[config.mk]
export PLATFORM = asap7
export DESIGN_NAME = bcd_to_bin_32
export DESIGN_NICKNAME = d
export VERILOG_FILES = /design/src/rtl/bcd_pkg.sv /design/src/rtl/bcd_mac10.sv /design/src/rtl/bcd_to_bin_32.sv
export SDC_FILE = /design/constraint.sdc
export NUM_CORES = 1
export LEC_CHECK = 0
export BUFFER_PORTS_ARGS = -buffer_cell BUFx4_ASAP7_75t_R
export CORE_MARGIN = 1.2
export CORE_UTILIZATION = 31
export CORNER = TC
export CTS_CLUSTER_SIZE = 40
export DETAILED_ROUTE_END_ITERATION = 10
export GPL_ROUTABILITY_DRIVEN = 0
export PLACE_DENSITY = 0.56
export SLEW_MARGIN = 40
export SYNTH_ARGS = -nofsm -noshare
export SYNTH_HDL_FRONTEND = slang
export SYNTH_HIERARCHICAL = 1
export SYNTH_MINIMUM_KEEP_SIZE = 0
export SYNTH_SLANG_ARGS = --single-unit
[constraint.sdc]
# times in ps, capacitances in fF
create_clock -name clk -period 600 [get_ports clk]
set_input_delay 120 -clock clk [delete_from_list [all_inputs] [get_ports clk]]
set_output_delay 120 -clock clk [all_outputs]
set_load 2 [all_outputs]
[src/rtl/bcd_pkg.sv]
// ============================================================================
// Module  : bcd_pkg
// Brief   : Shared BCD constants and converter state encoding.
// Revision: 1.0 - initial release
// ============================================================================
`default_nettype none

package bcd_pkg;

   localparam int                      BCD_DIGIT_W = 4;
   localparam logic [BCD_DIGIT_W-1:0]  BCD_MAX     = 4'd9;

   typedef enum logic [1:0] {
      ST_IDLE = 2'd0,
      ST_RUN  = 2'd1,
      ST_FIN  = 2'd2
   } state_t;

endpackage

`default_nettype wire

[src/rtl/bcd_mac10.sv]
// ============================================================================
// Module  : bcd_mac10
// Brief   : Combinational acc*10 + digit, truncated to OUT_W bits.
// Revision: 1.0 - initial release
// ============================================================================
`default_nettype none

module bcd_mac10
   import bcd_pkg::*;
#(
   parameter int OUT_W = 27
) (
   input  logic [OUT_W-1:0]       acc,
   input  logic [BCD_DIGIT_W-1:0] digit,
   output logic [OUT_W-1:0]       result
);

   // Shift-add form keeps the multiply-by-ten as two adders.
   assign result = (acc << 3) + (acc << 1) + OUT_W'(digit);

endmodule

`default_nettype wire

[src/rtl/bcd_to_bin_32.sv]
// ============================================================================
// Module  : bcd_to_bin_32
// Brief   : Sequential packed-BCD to binary converter, MS digit first.
//           Optional invalid-digit flag (port err) when BCD_CHECK_EN is defined.
// Revision: 1.0 - initial release
// ============================================================================
`default_nettype none

module bcd_to_bin_32
   import bcd_pkg::*;
#(
   parameter int NDIG  = 8,
   parameter int OUT_W = 27
) (
   input  logic                        clk,
   input  logic                        reset_n,
   input  logic                        start,
   input  logic [BCD_DIGIT_W*NDIG-1:0] din,
   output logic                        busy,
   output logic                        done,
   output logic [OUT_W-1:0]            dout
`ifdef BCD_CHECK_EN
   ,
   output logic                        err
`endif
);

   localparam int                 c_din_w = BCD_DIGIT_W * NDIG;
   localparam int                 c_cnt_w = (NDIG > 1) ? $clog2(NDIG) : 1;
   localparam logic [c_cnt_w-1:0] c_last  = c_cnt_w'(NDIG - 1);

   state_t                   r_state;
   state_t                   w_next;
   logic [c_din_w-1:0]       r_sreg;
   logic [OUT_W-1:0]         r_acc;
   logic [OUT_W-1:0]         r_dout;
   logic [OUT_W-1:0]         w_mac;
   logic [c_cnt_w-1:0]       r_cnt;
   logic                     r_busy;
   logic                     r_done;
   logic [BCD_DIGIT_W-1:0]   w_digit;
   logic                     w_last;
   logic                     w_accept;

   assign w_digit  = r_sreg[c_din_w-1 -: BCD_DIGIT_W];
   assign w_last   = (r_cnt == c_last);
   assign w_accept = start && ((r_state == ST_IDLE) || (r_state == ST_FIN));

   bcd_mac10 #(
      .OUT_W (OUT_W)
   ) u_mac (
      .acc    (r_acc),
      .digit  (w_digit),
      .result (w_mac)
   );

   always_comb begin
      w_next = r_state;
      case (r_state)
         ST_IDLE: if (start) w_next = ST_RUN;
         ST_RUN:  if (w_last) w_next = ST_FIN;
         ST_FIN:  w_next = start ? ST_RUN : ST_IDLE;
         default: w_next = ST_IDLE;
      endcase
   end

   // busy/done come from flops loaded with the next-state decode.
   always_ff @(posedge clk or negedge reset_n) begin
      if (!reset_n) begin
         r_state <= ST_IDLE;
         r_busy  <= 1'b0;
         r_done  <= 1'b0;
      end else begin
         r_state <= w_next;
         r_busy  <= (w_next == ST_RUN);
         r_done  <= (w_next == ST_FIN);
      end
   end

   always_ff @(posedge clk or negedge reset_n) begin
      if (!reset_n) begin
         r_sreg <= '0;
         r_acc  <= '0;
         r_cnt  <= '0;
         r_dout <= '0;
      end else if (w_accept) begin
         r_sreg <= din;
         r_acc  <= '0;
         r_cnt  <= '0;
      end else if (r_state == ST_RUN) begin
         r_acc  <= w_mac;
         r_sreg <= r_sreg << BCD_DIGIT_W;
         r_cnt  <= r_cnt + c_cnt_w'(1);
         if (w_last) r_dout <= w_mac;
      end
   end

`ifdef BCD_CHECK_EN
   logic r_flag;
   logic r_err;
   logic w_bad;

   assign w_bad = (w_digit > BCD_MAX);

   always_ff @(posedge clk or negedge reset_n) begin
      if (!reset_n) begin
         r_flag <= 1'b0;
         r_err  <= 1'b0;
      end else if (w_accept) begin
         r_flag <= 1'b0;
      end else if (r_state == ST_RUN) begin
         r_flag <= r_flag | w_bad;
         if (w_last) r_err <= r_flag | w_bad;
      end
   end

   assign err = r_err;
`endif

   assign busy = r_busy;
   assign done = r_done;
   assign dout = r_dout;

endmodule

`default_nettype wire

==> results of run 1 <==
## sequential cells by signal (all words and copies together) (netlist names)
signal	count
done	1
dout	27
r_acc	26
r_cnt	3
r_sreg	32
r_state	1
## where the power goes
group          total (mW)  internal, mW  switching, mW
sequential          0.345         0.313         0.0317
clock               0.107        0.0439         0.0631
combinational        1.31         0.658          0.655
total                1.76          1.01          0.750
## path summary, 6_finish.rpt
kind | start | end | slack (ps) | cells after the start
hold / removal | reset_n | r_sreg[0]$_DFFE_PN0P_ | 48 | 1
setup reg to reg | r_acc[0]$_DFFE_PN0P_ | dout[23]$_DFFE_PN0P_ | 28 | 15
setup / recovery | r_acc[0]$_DFFE_PN0P_ | dout[23]$_DFFE_PN0P_ | 28 | 15
hold reg to reg | r_acc[25]$_DFFE_PN0P_ | r_acc[25]$_DFFE_PN0P_ | 70 | 2
max in group asynchronous | reset_n | r_acc[5]$_DFFE_PN0P_ | 440 | 3
min in group clk | r_acc[25]$_DFFE_PN0P_ | r_acc[25]$_DFFE_PN0P_ | 70 | 2
## per-stage QoR
step | cells | hold slack (ps) | utilization | setup slack, ps
6_report | 1043 | 48.47 | 0.3503 | 28.17
5_1_grt | 1043 | 42.72 | 0.3503 | 1.881
4_1_cts | 1041 | 69.28 | 0.3483 | 25.56
3_5_place_dp | 1026 | 70.11 | 0.3433 | 35.12
3_3_place_gp | 1024 | 70.37 | 0.3418 | 42.21
2_1_floorplan | 881 | 66.53 | - | 66.07
## per-layer routing
layer | share of wire | up-vias | global-route usage
M1 | - | 2841 | -
M2 | 0.41 | 4339 | 0.1561
M3 | 0.49 | 384 | 0.1315
M4 | 0.076 | 51 | 0.01893
M5 | 0.024 | 0 | 0.01250
M6 | 0 | 0 | 0
M7 | 0 | - | 0
## worst reg2reg max path: cells and delay by family, from the launching register on
| kind | cells | stage delay (ps) |
|---|---|---|
| compound gates | 7 | 235 |
| fa+ha+maj | 2 | 123 |
| simple gates | 2 | 64 |
| flops | 1 | 59 |
| buf+inv | 3 | 54 |
| xor+xnor | 1 | 23 |
## cell type report
| type | count | area [sq um] | share of cell area |
|---|---|---|---|
| Sequential cell | 90 | 34.12 | 0.2950 |
| Clock buffer | 12 | 1.371 | 0.01185 |
| Clock inverter | 3 | 0.2770 | 0.002395 |
| Tap cell | 134 | 3.907 | 0.03379 |
| Timing Repair Buffer | 76 | 8.354 | 0.07224 |
| Tie cell | 90 | 3.937 | 0.03404 |
| Multi-Input combinational cell | 507 | 57.91 | 0.5008 |
| Inverter | 131 | 5.774 | 0.04992 |
==> impl_metrics.json, run 1 <==
{
  "outcome": "complete, no violations",
  "fmaxAchievable_mhz": 1749,
  "ctsHtreeMaxLevel": 3,
  "clkTransAtPathRegs_ps": 29,
  "timing.critical_path.required_ps": 651,
  "clockBufferDepth": 2,
  "die_area_sq_um": 429.7,
  "route.m3.wl_mm": 1.164,
  "core_region_area_sq_um": 330.2,
  "io_buffers": 63,
  "period_needed_ps": 571.8,
  "fin_setup_tns_ps": 0,
  "clock_tree.root_cell": "BUFx4_ASAP7_75t_R",
  "setup_viol": 0,
  "wire_per_inst_microns": 2.270,
  "syn_avg_cell_area_sq_um": 0.1315,
  "worst_setup_path_start_kind": "register",
  "detailed_place_hpwl_mm": 1.645,
  "fill_cells": 1600,
  "grt_usage": 0.06561,
  "max_slew.worst_pin.slew_ps": 165.0,
  "m4_wirelength_microns": 181,
  "detailedRoute.firstIterationViolations": 164,
  "timing.critical_path.slowest_cell_delay_ps": 81,
  "die_h_microns": 20.73,
  "maxSlewHeadroom": 0.4845,
  "pin_count_of_the_biggest_net_entering_global_routing": 70,
  "min_period_over_period": 0.9530,
  "crit_family": "compound AO/OA/AOI/OAI gates",
  "leakage_nw": 79.14,
  "first_global_vias": 6860,
  "ys.warnings.count": 33,
  "clock_latency_on_the_worst_skew_pair_ps": 68,
  "vias_per_cell": 7.301,
  "critPathKind": "reg2reg",
  "die_width_microns": 20.73,
  "cap_viol_max_count": 0,
  "timing_hold_violations_final": 0,
  "min-delay-path-class": "in2async",
  "final_area_sq_um": 115.6,
  "fin_total_pwr_mw": 1.765,
  "cts_resized": 0,
  "cp.arrival_ps": 623,
  "crit_buf_inv": 3,
  "tritoncts_clock_tree": "done",
  "grt.overflow.total": 0,
  "drt_pass1_iterations": 4,
  "fp-row-count": 67,
  "instance_area_after_placement_sq_um": 113.4,
  "rsz0062_at_grt": "no",
  "ant_nets": 0,
  "crit_slowest_cell": "FAx1_ASAP7_75t_R",
  "initial_core_util": 0.3155,
  "final.setup_skew_ps": 4.574,
  "postSynthCellCount": 792,
  "worstPathCellList": "INVx1 -> INVx1 -> FAx1 -> AND2x2 -> FAx1 -> INVx1 -> AO32x1 -> AO22x1 -> AO221x1 -> AOI211x1 -> OA31x2 -> OA21x2 -> XNOR2x1 -> OR4x1 -> OA21x2",
  "first_pass_grt_wire_length_mm": 3.643,
  "routedLengthm2_microns": 966,
  "cts-hold-fix-buffers": 0,
  "final_nets": 943,
  "aggregate_routed_wire_length_mm": 2.368,
  "io_pins": 64,
  "power.density_nw_per_um2": 15260,
  "worst_setup_path_end_kind": "register",
  "path_common_cell": "INVx1_ASAP7_75t_R",
  "syn_area_sq_um": 104.2,
  "drc": 0,
  "leading_cell_type_in_the_layout_fill_and_taps_excluded": "INVx1_ASAP7_75t_R",
  "detailroute.via_count": 7615,
  "final_layout_size_suffix_gt1_frac": 0.3465,
  "antenna-diode-count": 0,
  "crit_path_max_fanout": 4,
  "cts-buffers-inserted": 9,
  "postCtsSetupBuffers": 0,
  "clkSinkCount": 90,
  "layout-area-overhead-vs-synth_pct": 11.03,
  "power.ir.vdd_worst_mv": 3.238,
  "most-common-layout-cells": "INVx1_ASAP7_75t_R (129), DFFASRHQNx1_ASAP7_75t_R (90), TIEHIx1_ASAP7_75t_R (90)",
  "finalMaxSlewViolations": 0
}
Power figures use the tool's default switching activity.
==> run 2: changes to the inputs <==
--- a/config.mk
+++ b/config.mk
@@ -6,13 +6,16 @@
 export NUM_CORES = 1
 export LEC_CHECK = 0
 export BUFFER_PORTS_ARGS = -buffer_cell BUFx4_ASAP7_75t_R
+export CAP_MARGIN = 15
+export CELL_PAD_IN_SITES_DETAIL_PLACEMENT = 0
+export CELL_PAD_IN_SITES_GLOBAL_PLACEMENT = 1
 export CORE_MARGIN = 1.2
 export CORE_UTILIZATION = 31
 export CORNER = TC
 export CTS_CLUSTER_SIZE = 40
 export DETAILED_ROUTE_END_ITERATION = 10
 export GPL_ROUTABILITY_DRIVEN = 0
-export PLACE_DENSITY = 0.56
+export PLACE_DENSITY = 0.64
 export SLEW_MARGIN = 40
 export SYNTH_ARGS = -nofsm -noshare
 export SYNTH_HDL_FRONTEND = slang
==> run 2 against run 1 <==
Combinational power barely moved; clock-buffer cell count up 1; hold slack better by 2.2 ps; wire length fell by 0.68%; setup slack better by 7.1 ps; final cell count grew 0.19%; sequential share of layout area about the same; global-route usage about the same; die area unchanged; first-iteration DRC count rose by 52%; non-clock buffer count is 1 higher; flip-flop and latch count stayed put; largest cell class unchanged; largest power group unchanged.
==> impl_metrics.json, run 2 (synthesis results as in run 1) <==
{
  "outcome": "complete, no violations",
  "clock_latency_on_the_worst_skew_pair_ps": 67,
  "crit-reg2reg-capture": "dout[23]$_DFFE_PN0P_",
  "cp.arrival_ps": 615,
  "fmaxAchievable_mhz": 1771,
  "grt.m2_usage": 0.1541,
  "worstSetupEndpoint": "dout[23]$_DFFE_PN0P_",
  "timing.final.ws_setup_ps": 35.30,
  "max_slew.worst_pin.slew_ps": 161.3,
  "pin_count_of_the_biggest_net_entering_global_routing": 91,
  "fill_cells": 1650,
  "ctsHtreeMaxLevel": 3,
  "fin_setup_tns_ps": 0,
  "final_layout_size_suffix_gt1_frac": 0.3480,
  "clock_tree.root_cell": "BUFx4_ASAP7_75t_R",
  "detailedPlace.worstSlack_ps": 39.76,
  "aggregate_routed_wire_length_mm": 2.352,
  "power.ir.vdd_worst_mv": 2.755,
  "leading_cell_type_in_the_layout_fill_and_taps_excluded": "INVx1_ASAP7_75t_R",
  "worst_setup_path_end_kind": "register",
  "layout-area-overhead-vs-synth_pct": 11.18,
  "crit_path_max_fanout": 4,
  "worst_r2r_startpoint": "r_acc[0]$_DFFE_PN0P_",
  "fin_total_pwr_mw": 1.770,
  "final.setup_skew_ps": 5.045,
  "ant_nets": 0,
  "crit_path_start": "r_acc[0]$_DFFE_PN0P_",
  "clkTransAtPathRegs_ps": 27,
  "timing.reg2reg.worst_path_depth": 15,
  "grt.overflow.total": 0,
  "regMostFlops": "r_sreg",
  "first_global_vias": 6777,
  "vias_per_cell": 7.285,
  "worst_setup_path_start_kind": "register",
  "timing.critical_path.required_ps": 650,
  "critPathKind": "reg2reg",
  "rsz0062_at_grt": "no",
  "power.density_nw_per_um2": 15280,
  "die_h_microns": 20.73,
  "detailroute.via_count": 7613,
  "drc": 0,
  "cts-buffers-inserted": 9,
  "wire_per_inst_microns": 2.251,
  "reg2reg_setup_slack_ps": 35,
  "numPlacedInstances": 1027,
  "final.hold.worst_slack_ps": 50.69,
  "grt-busiest-layer": "M2",
  "io_buffers": 63,
  "grtUsagem4": 0.01695,
  "fp-row-count": 67,
  "clockBufferDepth": 2,
  "die_width_microns": 20.73,
  "final_area_sq_um": 115.8,
  "io_pins": 64,
  "grt_usage": 0.06563,
  "final_instance_count_without_filler_cells": 1045,
  "grt_util_m3": 0.1348,
  "min_period_over_period": 0.9412,
  "period_needed_ps": 564.7,
  "finalCoreUtilization": 0.3507,
  "timing_hold_violations_final": 0,
  "maxSlewHeadroom": 0.4959,
  "clkSinkCount": 90,
  "antenna-diode-count": 0,
  "setup_viol": 0,
  "leakage_nw": 79.31,
  "detailed_place_hpwl_mm": 1.676,
  "die_area_sq_um": 429.7,
  "detailedRoute.firstIterationViolations": 249,
  "postCtsSetupBuffers": 0,
  "cts-hold-fix-buffers": 0,
  "drt_pass1_iterations": 4,
  "instance_area_after_placement_sq_um": 113.3,
  "first_pass_grt_wire_length_mm": 3.649,
  "tritoncts_clock_tree": "done",
  "final_nets": 944,
  "cts_resized": 0,
  "flip_flop_count_of_the_largest_register_all_copies_and_words_added": 32,
  "most-common-layout-cells": "INVx1_ASAP7_75t_R (129), DFFASRHQNx1_ASAP7_75t_R (90), TIEHIx1_ASAP7_75t_R (90)",
  "min-delay-path-class": "in2async",
  "cap_viol_max_count": 0,
  "core_region_area_sq_um": 330.2,
  "finalMaxSlewViolations": 0,
  "initial_core_util": 0.3155
}
-- run 2: changes by cell type in the layout (fill, tap and decap cells not counted) --
cell | previous run | this run
BUFx24_ASAP7_75t_R | 0 | 1
BUFx12f_ASAP7_75t_R | 1 | 0
BUFx2_ASAP7_75t_R | 1 | 2
INVx5_ASAP7_75t_R | 0 | 1
BUFx5_ASAP7_75t_R | 0 | 1
BUFx3_ASAP7_75t_R | 9 | 10
BUFx4_ASAP7_75t_R | 72 | 71
INVx6_ASAP7_75t_R | 1 | 0
BUFx6f_ASAP7_75t_R | 0 | 1
BUFx16f_ASAP7_75t_R | 2 | 1
-- run 2: cell type report --
class | count | area, sq um | area share
Multi-Input combinational cell | 507 | 57.91 | 0.5001
Sequential cell | 90 | 34.12 | 0.2946
Timing Repair Buffer | 77 | 8.456 | 0.07302
Inverter | 131 | 5.774 | 0.04986
Tie cell | 90 | 3.937 | 0.03399
Tap cell | 134 | 3.907 | 0.03374
Clock buffer | 13 | 1.443 | 0.01246
Clock inverter | 3 | 0.2624 | 0.002266
-- run 2: critical path, cell delays in order, from the launching register on --
cell and delay [ps]:
DFFASRHQNx1_ASAP7_75t_R 58, INVx1_ASAP7_75t_R 20, INVx1_ASAP7_75t_R 17, FAx1_ASAP7_75t_R 82, AND2x2_ASAP7_75t_R 45, FAx1_ASAP7_75t_R 41, INVx1_ASAP7_75t_R 15, AO32x1_ASAP7_75t_R 36
AO22x1_ASAP7_75t_R 32, AO221x1_ASAP7_75t_R 37, AOI211x1_ASAP7_75t_R 33, OA31x2_ASAP7_75t_R 43, OA21x2_ASAP7_75t_R 26, XNOR2x1_ASAP7_75t_R 23, OR4x1_ASAP7_75t_R 20, OA21x2_ASAP7_75t_R 21
-- run 2: power by group --
part	switching (mW)	internal [mW]	leakage, nW
sequential	0.0321	0.313	15.7
clock	0.0619	0.0453	2.06
combinational	0.659	0.658	61.6
-- run 2: layer usage --
| layer | wire length (microns) | vias up |
|---|---|---|
| M1 | - | 2841 |
| M2 | 972 | 4412 |
| M3 | 1188 | 303 |
| M4 | 132 | 55 |
| M5 | 58 | 2 |
| M6 | 0 | 0 |
| M7 | 0 | - |
-- run 2: worst min-delay path by stage --
stage	start	slack (ps)	to	depth (start not counted)
4_1_cts	r_acc[25]$_DFFE_PN0P_	69	r_acc[25]$_DFFE_PN0P_	2
2_1_floorplan	r_acc[23]$_DFFE_PN0P_	67	r_acc[23]$_DFFE_PN0P_	2
6_report	reset_n	51	r_sreg[1]$_DFFE_PN0P_	1
3_3_place_gp	r_acc[25]$_DFFE_PN0P_	71	r_acc[25]$_DFFE_PN0P_	2
5_1_grt	reset_n	45	r_sreg[1]$_DFFE_PN0P_	1
3_5_place_dp	r_acc[25]$_DFFE_PN0P_	71	r_acc[25]$_DFFE_PN0P_	2
==> run 3: changes to the inputs <==
==> constraint.sdc (replaced) <==
# times in ps, capacitances in fF
create_clock -name clk -period 650 [get_ports clk]
set_input_delay 130 -clock clk [delete_from_list [all_inputs] [get_ports clk]]
set_output_delay 130 -clock clk [all_outputs]
set_load 2 [all_outputs]
==> run 3 against run 2 <==
Hold slack better by 11 ps; design area down 0.13%; final cell count shrank 0.38%; setup slack gained 20 ps; critical path type unchanged.
==> impl_metrics.json, run 3 (synthesis results as in run 1) <==
{
  "crit_family": "compound AO/OA/AOI/OAI gates",
  "pin_count_of_the_biggest_net_entering_global_routing": 91,
  "cts-buffers-inserted": 9,
  "clkTransAtPathRegs_ps": 26,
  "finalMaxSlewViolations": 0,
  "die_h_microns": 20.73,
  "leakage_nw": 79.63,
  "aggregate_routed_wire_length_mm": 2.300,
  "leading_cell_type_in_the_layout_fill_and_taps_excluded": "INVx1_ASAP7_75t_R",
  "most-common-layout-cells": "INVx1_ASAP7_75t_R (129), DFFASRHQNx1_ASAP7_75t_R (90), TIEHIx1_ASAP7_75t_R (90)",
  "clock_latency_on_the_worst_skew_pair_ps": 67,
  "final_layout_size_suffix_gt1_frac": 0.3451,
  "cts_resized": 0,
  "initial_core_util": 0.3155,
  "setup_viol": 0,
  "outcome": "complete, no violations",
  "worstPathCellList": "INVx1 -> INVx1 -> FAx1 -> AND2x2 -> FAx1 -> INVx1 -> AO32x1 -> AO22x1 -> AO221x1 -> AOI211x1 -> OA31x2 -> OA21x2 -> XNOR2x1 -> OR4x1 -> OA21x2",
  "wire_per_inst_microns": 2.209,
  "final.setup_skew_ps": 5.341,
  "flip_flop_count_of_the_largest_register_all_copies_and_words_added": 32,
  "fmaxAchievable_mhz": 1682,
  "detailed_place_hpwl_mm": 1.643,
  "multi_input_gate_area_in_the_final_layout_sq_um": 57.91,
  "io_pins": 64,
  "layout-area-overhead-vs-synth_pct": 11.04,
  "drt_pass1_iterations": 4,
  "detailedRoute.firstIterationViolations": 195,
  "clockBufferDepth": 2,
  "final_area_sq_um": 115.7,
  "grt_usage": 0.06479,
  "max_slew.worst_pin.slew_ps": 177.2,
  "min-delay-path-class": "in2async",
  "crit_slowest_cell": "FAx1_ASAP7_75t_R",
  "ant_nets": 0,
  "clkSinkCount": 90,
  "drc": 0,
  "reg2reg_setup_slack_ps": 55,
  "ctsHtreeMaxLevel": 3,
  "tritoncts_clock_tree": "done",
  "final_nets": 940,
  "regMostFlops": "r_sreg",
  "timing_hold_violations_final": 0,
  "power.density_nw_per_um2": 14100,
  "cts-hold-fix-buffers": 0,
  "cap_viol_max_count": 0,
  "grt.overflow.total": 0,
  "detailroute.via_count": 7591,
  "timing.critical_path.required_ps": 701,
  "worst_r2r_startpoint": "r_acc[2]$_DFFE_PN0P_",
  "core_region_area_sq_um": 330.2,
  "postCtsSetupBuffers": 0,
  "power.ir.vdd_worst_mv": 2.440,
  "timing.critical_path.slowest_cell_delay_ps": 88,
  "instance_area_after_placement_sq_um": 113.2,
  "topRoutingLayerUsed": "M5",
  "final-seq-area_sq_um": 34.12,
  "antenna-diode-count": 0,
  "fp-row-count": 67,
  "path_common_cell": "INVx1_ASAP7_75t_R",
  "period_needed_ps": 594.7,
  "crit_buf_inv": 3,
  "critPathKind": "reg2reg",
  "fill_cells": 1638,
  "first_pass_grt_wire_length_mm": 3.598,
  "routedLengthm2_microns": 933,
  "min_period_over_period": 0.9149,
  "m4_wirelength_microns": 155,
  "cp.arrival_ps": 645,
  "fin_setup_tns_ps": 0,
  "worst_setup_path_start_kind": "register",
  "maxSlewHeadroom": 0.4463,
  "crit_path_max_fanout": 9,
  "worst_setup_path_end_kind": "register",
  "die_width_microns": 20.73,
  "io_buffers": 63,
  "clock_tree.root_cell": "BUFx4_ASAP7_75t_R",
  "vias_per_cell": 7.292,
  "crit-reg2reg-capture": "dout[19]$_DFFE_PN0P_",
  "rsz0062_at_grt": "no",
  "die_area_sq_um": 429.7,
  "first_global_vias": 6802,
  "timing.reg2reg.worst_path_depth": 15,
  "route.m3.wl_mm": 1.154
}
## run 3: changes by cell type in the layout (fill, tap and decap cells not counted)
| cell | delta |
|---|---|
| BUFx3_ASAP7_75t_R | -7 |
| BUFx6f_ASAP7_75t_R | +2 |
| BUFx10_ASAP7_75t_R | +1 |
| BUFx16f_ASAP7_75t_R | +1 |
| BUFx2_ASAP7_75t_R | -1 |
| BUFx24_ASAP7_75t_R | -1 |
| BUFx8_ASAP7_75t_R | +1 |
| INVx3_ASAP7_75t_R | +1 |
| INVx4_ASAP7_75t_R | -1 |
## run 3: report_power, final
part           internal [mW]  switching (mW)  total (mW)
Combinational          0.604           0.607        1.21
Sequential             0.289          0.0273       0.316
Clock                 0.0454          0.0576       0.103
Total                  0.939           0.691        1.63
## run 3: worst max-delay path by stage
stage / start / to / slack [ps] / depth (start not counted)
2_1_floorplan: r_acc[2]$_DFFE_PN0P_ / dout[23]$_DFFE_PN0P_ / 116 / 16
3_3_place_gp: r_acc[2]$_DFFE_PN0P_ / dout[23]$_DFFE_PN0P_ / 67 / 15
3_5_place_dp: r_acc[2]$_DFFE_PN0P_ / dout[23]$_DFFE_PN0P_ / 62 / 15
4_1_cts: r_acc[2]$_DFFE_PN0P_ / dout[19]$_DFFE_PN0P_ / 55 / 15
5_1_grt: r_acc[2]$_DFFE_PN0P_ / dout[19]$_DFFE_PN0P_ / 18 / 15
6_report: r_acc[2]$_DFFE_PN0P_ / dout[19]$_DFFE_PN0P_ / 55 / 15
## run 3: layer usage
metal / up-vias / track usage
M7: - / 0
M6: 0 / 0
M5: 0 / 0.01344
M4: 59 / 0.01821
M3: 349 / 0.1321
M2: 4348 / 0.1509
M1: 2835 / -
## run 3: cell type report
cell class,instances,area share
tap,134,0.03378
sequential,90,0.2950
inverter,131,0.04992
timing repair buffer,73,0.07110
tie,90,0.03404
clock buffer,13,0.01336
multi-input combinational,507,0.5007
clock inverter,3,0.002143
## run 3: through the flow
step                  util  power (mW)  hold WS (ps)  instances  setup WS, ps
floorplan                -       1.414         66.53        881         116.1
detailed placement  0.3429       1.537         71.83       1023         61.86
CTS                 0.3484       1.640         71.12       1039         55.34
finish              0.3503       1.630         61.90       1041         55.31
global route        0.3503       1.700         56.90       1041         18.21
global placement    0.3402       1.526         71.18       1018         67.31
